==> src/rtl/bin2bcd_seq.sv <==
// bin2bcd_seq: sequential binary-to-BCD converter (shift-and-add-3).
// A start in IDLE or DONE captures bin_in. BIN_W shift cycles follow, then one
// DONE cycle. bcd_out and overflow are registered and change only on the edge
// that enters DONE.
// Build option: define LEADING_ZERO_BLANK_EN to blank leading zero digits
// (4'hF). Digit 0 and overflow results are never blanked.
//
// Handshake: start is a request with no back-pressure. It is accepted on any
// rising edge where reset=0, start=1 and the FSM is in IDLE or DONE. The
// busy=0 output shows that the converter can accept a start. done is a
// one-cycle valid pulse for bcd_out/overflow. start during SHIFT is dropped.
module bin2bcd_seq #(
    parameter int BIN_W  = 14,
    parameter int DIGITS = 4
) (
    input  logic                  clk,
    input  logic                  reset,
    input  logic                  start,
    input  logic [BIN_W-1:0]      bin_in,
    output logic                  busy,
    output logic                  done,
    output logic [4*DIGITS-1:0]   bcd_out,
    output logic                  overflow,
    output logic [1:0]            state_dbg_o
);

    localparam int              BCD_W   = 4 * DIGITS;
    localparam int              CNT_W   = $clog2(BIN_W + 1);
    localparam logic [BIN_W-1:0] MAX_VAL = BIN_W'(10 ** DIGITS - 1);

    typedef enum logic [1:0] {
        S_IDLE  = 2'd0,
        S_SHIFT = 2'd1,
        S_DONE  = 2'd2
    } state_t;

    state_t               state_q, state_d;
    logic [CNT_W-1:0]     cnt_q, cnt_d;
    logic [BCD_W-1:0]     scratch_q, scratch_d;
    logic [BIN_W-1:0]     shreg_q, shreg_d;
    logic                 ovf_pend_q, ovf_pend_d;
    logic [BCD_W-1:0]     bcd_q, bcd_d;
    logic                 ovf_q, ovf_d;

    logic                 accept;
    logic                 last_shift;
    logic [BCD_W-1:0]     adj;
    logic [BCD_W+BIN_W-1:0] cat_nx;
    logic [BCD_W-1:0]     scratch_nx;
    logic [BIN_W-1:0]     shreg_nx;
    logic [BCD_W-1:0]     digits_fmt;

    // A start is taken only when no conversion is running.
    assign accept     = start && (state_q == S_IDLE || state_q == S_DONE);
    assign last_shift = (cnt_q == CNT_W'(1));

    // Add-3 correction: any scratch digit >= 5 is fixed up before it doubles.
    always_comb begin
        adj = scratch_q;
        for (int i = 0; i < DIGITS; i++) begin
            if (scratch_q[4*i +: 4] >= 4'd5) begin
                adj[4*i +: 4] = scratch_q[4*i +: 4] + 4'd3;
            end
        end
    end

    // Shift the {scratch, shift register} pair left by one bit.
    assign cat_nx     = {adj, shreg_q} << 1;
    assign scratch_nx = cat_nx[BCD_W+BIN_W-1 -: BCD_W];
    assign shreg_nx   = cat_nx[BIN_W-1:0];

`ifdef LEADING_ZERO_BLANK_EN
    // Blank zero digits above the most significant nonzero digit.
    always_comb begin
        logic leading;
        digits_fmt = scratch_nx;
        leading    = 1'b1;
        for (int i = DIGITS - 1; i >= 1; i--) begin
            if (leading && scratch_nx[4*i +: 4] == 4'd0) begin
                digits_fmt[4*i +: 4] = 4'hF;
            end else begin
                leading = 1'b0;
            end
        end
    end
`else
    assign digits_fmt = scratch_nx;
`endif

    // Next-state logic for the IDLE -> SHIFT -> DONE sequence.
    always_comb begin
        state_d = state_q;
        case (state_q)
            S_IDLE:  if (accept) state_d = S_SHIFT;
            S_SHIFT: if (last_shift) state_d = S_DONE;
            S_DONE:  state_d = accept ? S_SHIFT : S_IDLE;
            default: state_d = S_IDLE;
        endcase
    end

    // Datapath next values: capture, shift, or publish the result.
    always_comb begin
        cnt_d      = cnt_q;
        scratch_d  = scratch_q;
        shreg_d    = shreg_q;
        ovf_pend_d = ovf_pend_q;
        bcd_d      = bcd_q;
        ovf_d      = ovf_q;
        if (accept) begin
            shreg_d    = bin_in;
            scratch_d  = '0;
            cnt_d      = CNT_W'(BIN_W);
            ovf_pend_d = (bin_in > MAX_VAL);
        end else if (state_q == S_SHIFT) begin
            shreg_d   = shreg_nx;
            scratch_d = scratch_nx;
            cnt_d     = cnt_q - CNT_W'(1);
            if (last_shift) begin
                ovf_d = ovf_pend_q;
                bcd_d = ovf_pend_q ? {DIGITS{4'h9}} : digits_fmt;
            end
        end
    end

    // State register. Reset clears the state and aborts any conversion.
    always_ff @(posedge clk) begin
        if (reset) begin
            state_q <= S_IDLE;
        end else begin
            state_q <= state_d;
        end
    end

    // Datapath registers. Reset blanks the display and clears the scratch.
    always_ff @(posedge clk) begin
        if (reset) begin
            cnt_q      <= '0;
            scratch_q  <= '0;
            shreg_q    <= '0;
            ovf_pend_q <= 1'b0;
            bcd_q      <= {DIGITS{4'hF}};
            ovf_q      <= 1'b0;
        end else begin
            cnt_q      <= cnt_d;
            scratch_q  <= scratch_d;
            shreg_q    <= shreg_d;
            ovf_pend_q <= ovf_pend_d;
            bcd_q      <= bcd_d;
            ovf_q      <= ovf_d;
        end
    end

    // Outputs decoded from the state, plus the registered result.
    always_comb begin
        busy        = (state_q == S_SHIFT);
        done        = (state_q == S_DONE);
        bcd_out     = bcd_q;
        overflow    = ovf_q;
        state_dbg_o = state_q;
    end

endmodule

==> config.mk <==
export PLATFORM = asap7
export DESIGN_NAME = bin2bcd_seq
export DESIGN_NICKNAME = d
export VERILOG_FILES = /design/src/rtl/bin2bcd_seq.sv
export SDC_FILE = /design/constraint.sdc
export NUM_CORES = 1
export LEC_CHECK = 0
export ABC_AREA = 1
export ABC_CLOCK_PERIOD_IN_PS = 200
export BUFFER_PORTS_ARGS = -buffer_cell BUFx2_ASAP7_75t_R
export CAP_MARGIN = 20
export CORE_ASPECT_RATIO = 0.9
export CORE_MARGIN = 2
export CORE_UTILIZATION = 58
export CORNER = BC
export CTS_CLUSTER_SIZE = 14
export DETAILED_ROUTE_END_ITERATION = 10
export PLACE_DENSITY = 0.86
export SYNTH_ARGS = -nofsm -noshare
export SYNTH_HDL_FRONTEND = slang
export SYNTH_SLANG_ARGS = --single-unit
==> constraint.sdc <==
# times in ps, capacitances in fF
create_clock -name clk -period 200 [get_ports clk]
set_input_delay 40 -clock clk [delete_from_list [all_inputs] [get_ports clk]]
set_output_delay 40 -clock clk [all_outputs]
set_load 5 [all_outputs]
# Yosys cells after proc, flatten, opt, wreduce, memory -nomap -nowiden
# Index checks and enable logic that the tools add are counted.
[totals]
regBits = 54
latchBits = 0
mem_bits_rw = 0
mem_bits_ro = 0
out_inout_bits = 21
word_cells = 44
memories = 0
[op_classes]
n_addsub = 5
mul = 0
div_mod_pow = 0
n_lt_le_gt_ge = 5
eq_ne = 5
n_shift = 0
muxes = 13
bitwise = 1
reduce_logical = 7
[ops]
columns = ["op", "n"]
rows = [
  ["2-to-1 mux 14 bit", 2],
  ["2-to-1 mux 4 bit", 5],
  ["greater-or-equal comparator 4 x 3 -> 1 bit, second input constant", 4],
  ["2-to-1 mux 16 bit", 1],
  ["> comparator 14 bit, second input constant", 1],
  ["adder 4 x 2 -> 4 bit, second input constant", 3],
  ["one-hot mux 2 bit (3 select lines)", 1],
  ["== test 4 x 1 -> 1 bit, second input constant", 1],
  ["2-to-1 mux 2 bit", 2],
  ["subtractor 4 x 1 -> 4 bit, second input constant", 1],
  ["adder 3 x 2 -> 3 bit, second input constant", 1],
  ["2-to-1 mux 3 bit", 1],
  ["AND reduction 3 bit", 1],
  ["== test 2 x 1 -> 1 bit, second input constant", 1],
  ["== test 2 bit, second input constant", 1],
  ["zero test 2 bit", 1],
  ["inequality test 2 x 1 -> 1 bit, second input constant", 1],
  ["inequality test 2 bit, second input constant", 1],
  ["AND reduction 2 bit", 1],
  ["nonzero test 2 bit", 1],
  ["OR reduction 2 bit", 1],
  ["logical AND 1 bit", 1],
  ["logical OR 1 bit", 1],
  ["2-to-1 mux 1 bit", 1],
  ["inverter 1 bit", 1],
]

# Longest topological paths before layout
# Gate-level depths: netlist of the first run.
[depth]
ltp_word = 5
depth_mapped = 8
depth_no_buf = 6

# Least setup slack after synthesis of the first run
# Ideal clock, no wire load.
[synth_path]
kind = "register to output"
start = "register state_q[1], in the netlist state_dbg_o[1]"
end = "output busy"
t_arrival_ps = 143.2
path_slack_ps = 16.8
stages_incl_launch_ff = 5
n_path_buf = 2
cell_sequence = "DFFHQNx1 INVx2 NOR2x2 BUFx3 BUFx4f"
[synth_via]
elab_chain_len = 1
[synth_lines]
columns = ["item", "line", "rtl"]
rows = [
  ["start: declaration", "37", "state_t state_q, state_d;"],
  ["start signal: assignment", "130", "state_q <= state_d;"],
  ["== test 2 x 1 -> 1 bit", "155", "busy = (state_q == S_SHIFT);"],
  ["end: declaration", "20", "output logic busy,"],
]
# No other way between the ends.

# Worst setup path after layout of the first run
# Ends and elaborated chain as after synthesis.

==> impl_metrics.yaml, run 1 <==
floorplan:
  dieArea_um2: 154.1
  start_util_pct: 61.68
  core_area_um2: 66.54
  rows: 28
  ios: 38
  die_w_um: 12.87
  die_h_um: 11.98
power_and_ir_drop:
  power_density_mw_per_mm2: 18740
  finalPower_mw: 0.8606
  p_leak_nw: 27.64
  vdd.ir_drop.worst_uv: 4807
logic_synthesis:
  syn_avg_cell_area_um2: 0.1341
  ys_seq_area_share_pct: 38.37
  yosys_warnings: 1
  netlist_instances: 306
  ys_types: 27
  syn_area_um2: 41.04
  synth_seq_cells: 54
  syn_nets: 323
timing:
  drv_slew: 0
  hold_viol_final: 0
  worstMarginPinSlew_ps: 80.54
  finalClockSkew_ps: 4.116
  layout_worst_path_cycle_share_pct: 95.50
  rsz0062_at_grt: "no"
  max_freq_ghz: 5.236
  final-setup-viol-count: 0
  tns_ps: 0
  period_minus_slack_ps: 191.0
  relSlewSlack_pct: 74.83
grt:
  grt_max_degree: 22
  grt-ovfl-total: 0
  grt_pass1_wl_um: 1198
  grt_pass1_vias: 2568
  grt_usage_pct: 5.822
final_layout:
  utilization_pct: 69.00
  antenna_cells: 0
  layout.nets: 364
  mostFrequentLayoutCells: "52 x DFFHQNx1, 45 x AOI21x1, 42 x INVx1"
  final_cell_count_no_fill: 404
  n_fill_cell: 338
  drive_gt1_share_pct: 29.31
  layout_commonest_cell: "DFFHQNx1"
  syn2layout_area_growth_pct: 11.86
clock_tree:
  cts_buffer_depth: 2
  cts_num_sinks: 54
  tritoncts: "built"
  clock_latency_ps: 44
  cts_buffers: 5
  cts_htree_levels: 2
  clkTransAtPathRegs_ps: 36
  root_buffer: "BUFx2"
worst_setup_path:
  worstSetupEndpointType: "output pin"
  worstPathArrival_ps: 151
  cp_slowest_cell: "DFFHQNx2"
  cp_top_family: "flip-flops"
  path_cells: "INVx2, NOR2x2, BUFx3"
  start_kind: "flip-flop"
  crit_fanout: 8
  slowest_delay_ps: 49
  required_ps: 160
  crit_type: "reg2out"
  path_buf_inv: 2
flow_run:
  max_cap_violations: 0
route:
  routed_wl_um: 726
  wire_per_inst_um: 1.797
  drc: 0
  num_vias: 2665
  drtPass1Iterations: 2
  first_iter_violations: 44
  via_per_inst: 6.597
  drtAntennaViolNets: 0
place:
  placed_cells: 393
  hpwlAfterDp_um: 563
  gp_routability_congestion: 0.5637
  portBuffers: 37
hold_path:
  min_path_type: "in2reg"
status:
  status: "completed"
[final cells by class]
class                           count  area (um2)  area share, %
Inverter                           46       2.114          4.605
Clock buffer                        6      0.4811          1.048
Timing Repair Buffer               50       3.907          8.511
Tap cell                           56       1.633          3.557
Sequential cell                    54       15.78          34.36
Multi-Input combinational cell    190       21.86          47.60
Clock inverter                      2      0.1458         0.3176
[synth_stat cells (all sizes together)]
cell type  count  share of area (%)
OAI21         27                7.7
NAND3          1               0.39
NOR2          19                4.5
AND3           5                1.1
AND2           1               0.36
XOR2           5                2.0
BUF           16                3.2
AOI211         1               0.43
AOI221        11                5.5
NAND2         33                7.7
XNOR2          3                1.2
AOI21         45                 13
AO21          15                3.2
OR3            1               0.21
NOR3           2                1.1
OR4            1               0.25
OA21          20                5.0
DFFHQN        54                 38
INV           46                5.2
[metrics by stage]
| step | cell area, um2 | hold WS (ps) | setup WS (ps) |
|---|---|---|---|
| 5_1_grt | 45.91 | 4.667 | 2.217 |
| 3_3_place_gp | 44.98 | 40.11 | 24.87 |
| 3_5_place_dp | 44.98 | 40.10 | 22.51 |
| 4_1_cts | 45.90 | 6.281 | 4.431 |
| 2_1_floorplan | 41.04 | 38.54 | 16.76 |
| 6_report | 45.91 | 7.264 | 9.001 |
[worst paths after layout]
kind,startpoint,slack (ps),depth (start not counted),endpoint
min reg2reg,shreg_q[12],42,1,shreg_q[12]
max reg2reg,state_dbg_o[0],17,7,scratch_q[11]
max,state_dbg_o[1],9,3,busy
min,reset,7,2,shreg_q[1]
[layer usage]
| metal | global-route usage, % | routed length (um) | vias up | share of wire, % |
|---|---|---|---|---|
| M1 | - | - | 1089 | - |
| M2 | 13.47 | 286 | 1408 | 39 |
| M3 | 10.70 | 339 | 135 | 47 |
| M4 | 1.593 | 59 | 33 | 8.1 |
| M5 | 2.685 | 41 | 0 | 5.6 |
| M6 | 0 | 0 | 0 | 0 |
| M7 | 0 | 0 | - | 0 |
[where the power goes]
group	leakage, nW	switching (mW)	internal (mW)
Combinational	19.0	0.123	0.0778
Sequential	8.24	0.0291	0.444
Clock	0.402	0.134	0.0526
Total	27.6	0.286	0.574
[cell families (layout without fill, tap and decap cells)]
| family | after synthesis | count (layout) | share of synthesized area, % |
|---|---|---|---|
| buffers and inverters | 62 | 104 | 8.384 |
| DFF | 54 | 54 | 38.37 |
| and+or+nand+nor | 63 | 63 | 15.60 |
| xor gates and xnor gates | 8 | 8 | 3.126 |
| AOI/OAI and AO/OA | 119 | 119 | 34.53 |
[what timing repair did]
item,4_1_cts,5_1_grt
hold buffers,0,0
gates resized for setup,2,1
setup endpoints to repair,1,1
setup buffers,3,0
[registers in the layout, summed over array words and instances (netlist names)]
signal and cells:
state_dbg_o 2, overflow 1, ovf_pend_q 1, cnt_q 4, scratch_q 16, bcd_out 16, shreg_q 14
No activity file was read; power rests on OpenSTA's default activity.
==> inputs of run 2 (changes only) <==
--- a/config.mk
+++ b/config.mk
@@ -15,7 +15,7 @@
 export CORNER = BC
 export CTS_CLUSTER_SIZE = 14
 export DETAILED_ROUTE_END_ITERATION = 10
-export PLACE_DENSITY = 0.86
+export PLACE_DENSITY = 0.81
 export SYNTH_ARGS = -nofsm -noshare
 export SYNTH_HDL_FRONTEND = slang
 export SYNTH_SLANG_ARGS = --single-unit
==> run 2 against run 1 <==
Worst hold slack got worse by 2.2 ps. Core utilization rose by 0.72 points. Sequential share of layout area fell by 0.36 points. Non-clock buffer count fell by 1. Flip-flop and latch count did not move. Setup slack got worse by 1.4 ps. First-iteration DRC count rose by 84%. Die area did not move. Sequential power barely moved. Via count rose by 2.1%. Critical endpoint is now done. Largest cell class unchanged. Largest power group unchanged. Highest routed layer unchanged.
==> impl_metrics.yaml, run 2 (synthesis gave the netlist of run 1 again) <==
status:
  status: "completed"
final_layout:
  fin_area_um2: 46.39
  antenna_cells: 0
  layout.nets: 363
  register_area_um2: 15.78
  n_fill_cell: 348
  syn2layout_area_growth_pct: 13.04
  layout_commonest_cell: "DFFHQNx1"
  drive_gt1_share_pct: 29.11
  utilization_pct: 69.72
  mostFrequentLayoutCells: "52 x DFFHQNx1, 45 x AOI21x1, 42 x INVx1, 42 x BUFx2, 28 x NAND2x1"
  multi_input_area_um2: 21.86
power_and_ir_drop:
  p_leak_nw: 28.21
  power_density_mw_per_mm2: 20590
  p_comb_share_pct: 20.9
  switching_share_pct: 29.99
  vdd.ir_drop.worst_uv: 7411
  p_seq_share_pct: 49.5
  p_sw_mw: 0.2864
  finalPower_mw: 0.9550
  power.internal_mw: 0.6686
  p_clk_share_pct: 29.6
floorplan:
  die_h_um: 11.98
  ios: 38
  dieArea_um2: 154.1
  core_area_um2: 66.54
  rows: 28
  die_w_um: 12.87
  start_util_pct: 61.68
place:
  gp_routability_congestion: 0.5648
  placed_cell_area_um2: 44.86
  hpwlAfterDp_um: 553.2
  portBuffers: 37
worst_setup_path:
  worstPathArrival_ps: 152
  start_kind: "flip-flop"
  path_cells: "BUFx3, INVx5, NOR2x1, BUFx2"
  crit_fanout: 3
  crit_type: "reg2out"
  slowest_delay_ps: 53
  required_ps: 160
  cp_slowest_cell: "DFFHQNx2"
  worstSetupEndpointType: "output pin"
timing:
  relSlewSlack_pct: 75.18
  max_freq_ghz: 5.197
  final-setup-viol-count: 0
  layout_worst_path_cycle_share_pct: 96.21
  worstMarginPinSlew_ps: 79.42
  hold_ws_ps: 5.101
  drv_slew: 0
  hold_viol_final: 0
  tns_ps: 0
  period_minus_slack_ps: 192.4
  rsz0062_at_grt: "no"
  finalClockSkew_ps: 5.273
route:
  drtAntennaViolNets: 0
  drt-m2-wl_um: 296
  drc: 0
  wl_m3_um: 340
  first_iter_violations: 81
  num_vias: 2722
  via_per_inst: 6.754
  wire_per_inst_um: 1.794
  routed_wl_um: 723
  drtPass1Iterations: 2
  m4_length_um: 52
grt:
  grt_pass1_vias: 2545
  grt_pass1_wl_um: 1196
  grt_max_degree: 19
  grt_usage_pct: 5.778
  grt-ovfl-total: 0
clock_tree:
  cts_buffers: 5
  tritoncts: "built"
  clock_latency_ps: 45
  cts_htree_levels: 2
  ctsHoldBuffers: 0
  clkTransAtPathRegs_ps: 38
  cts_num_sinks: 54
  cts_buffer_depth: 2
  root_buffer: "BUFx2"
flow_run:
  max_cap_violations: 0
hold_path:
  min_path_type: "in2reg"
run 2: cell count changes in the layout (fill, tap and decap cells not counted):
cell | previous run | this run
BUFx2 | 41 | 42
BUFx6f | 1 | 2
BUFx24 | 0 | 1
BUFx12 | 0 | 1
BUFx3 | 13 | 10
INVx3 | 2 | 0
run 2: layout make-up:
type	instances	share of cell area, %
clock buffer	8	2.483
inverter	46	4.557
multi-input combinational	190	47.11
sequential	54	34.00
tap	56	3.520
timing repair buffer	49	8.328
run 2: worst paths after layout:
path	startpoint	end	slack, ps	cells after the start
worst min register to register	shreg_q[12]	shreg_q[12]	42	1
worst max register to register	state_dbg_o[0]	scratch_q[11]	9	7
worst min-delay path	reset	state_dbg_o[0]	5	2
worst max-delay path	state_dbg_o[0]	done	8	4
run 2: layer usage:
metal	GRT usage, %	up-vias	part of all wire, %
M3	10.84	127	47
M7	0	-	0
M5	2.066	0	4.7
M1	-	1087	-
M6	0	0	0
M4	1.772	36	7.2
M2	13.47	1472	41
run 2: through the flow:
stage / setup slack (ps) / instances
3_5_place_dp: 21.50 / 391
4_1_cts: 2.433 / 402
5_1_grt: 2.029 / 403
2_1_floorplan: 16.76 / 306
6_report: 7.578 / 403
3_3_place_gp: 26.24 / 391
run 2: power groups by stage:
stage	clock network [mW]	logic (mW)	registers, mW
after floorplan	0	0.176	0.481
after global placement	0	0.193	0.489
after detailed placement	0	0.194	0.490
after CTS	0.284	0.199	0.473
after global routing	0.297	0.209	0.475
final	0.282	0.200	0.473
run 2: worst max-delay path: cells and delay by family, from the launching register on:
kind	cells	cell delay, ps
buffers and inverters	3	47
DFF	1	53
and+or+nand+nor	1	7
run 2: repair_timing:
action | CTS | global route
setup endpoints to repair | 1 | 1
resized for setup | 2 | 0
setup buffers | 3 | 1
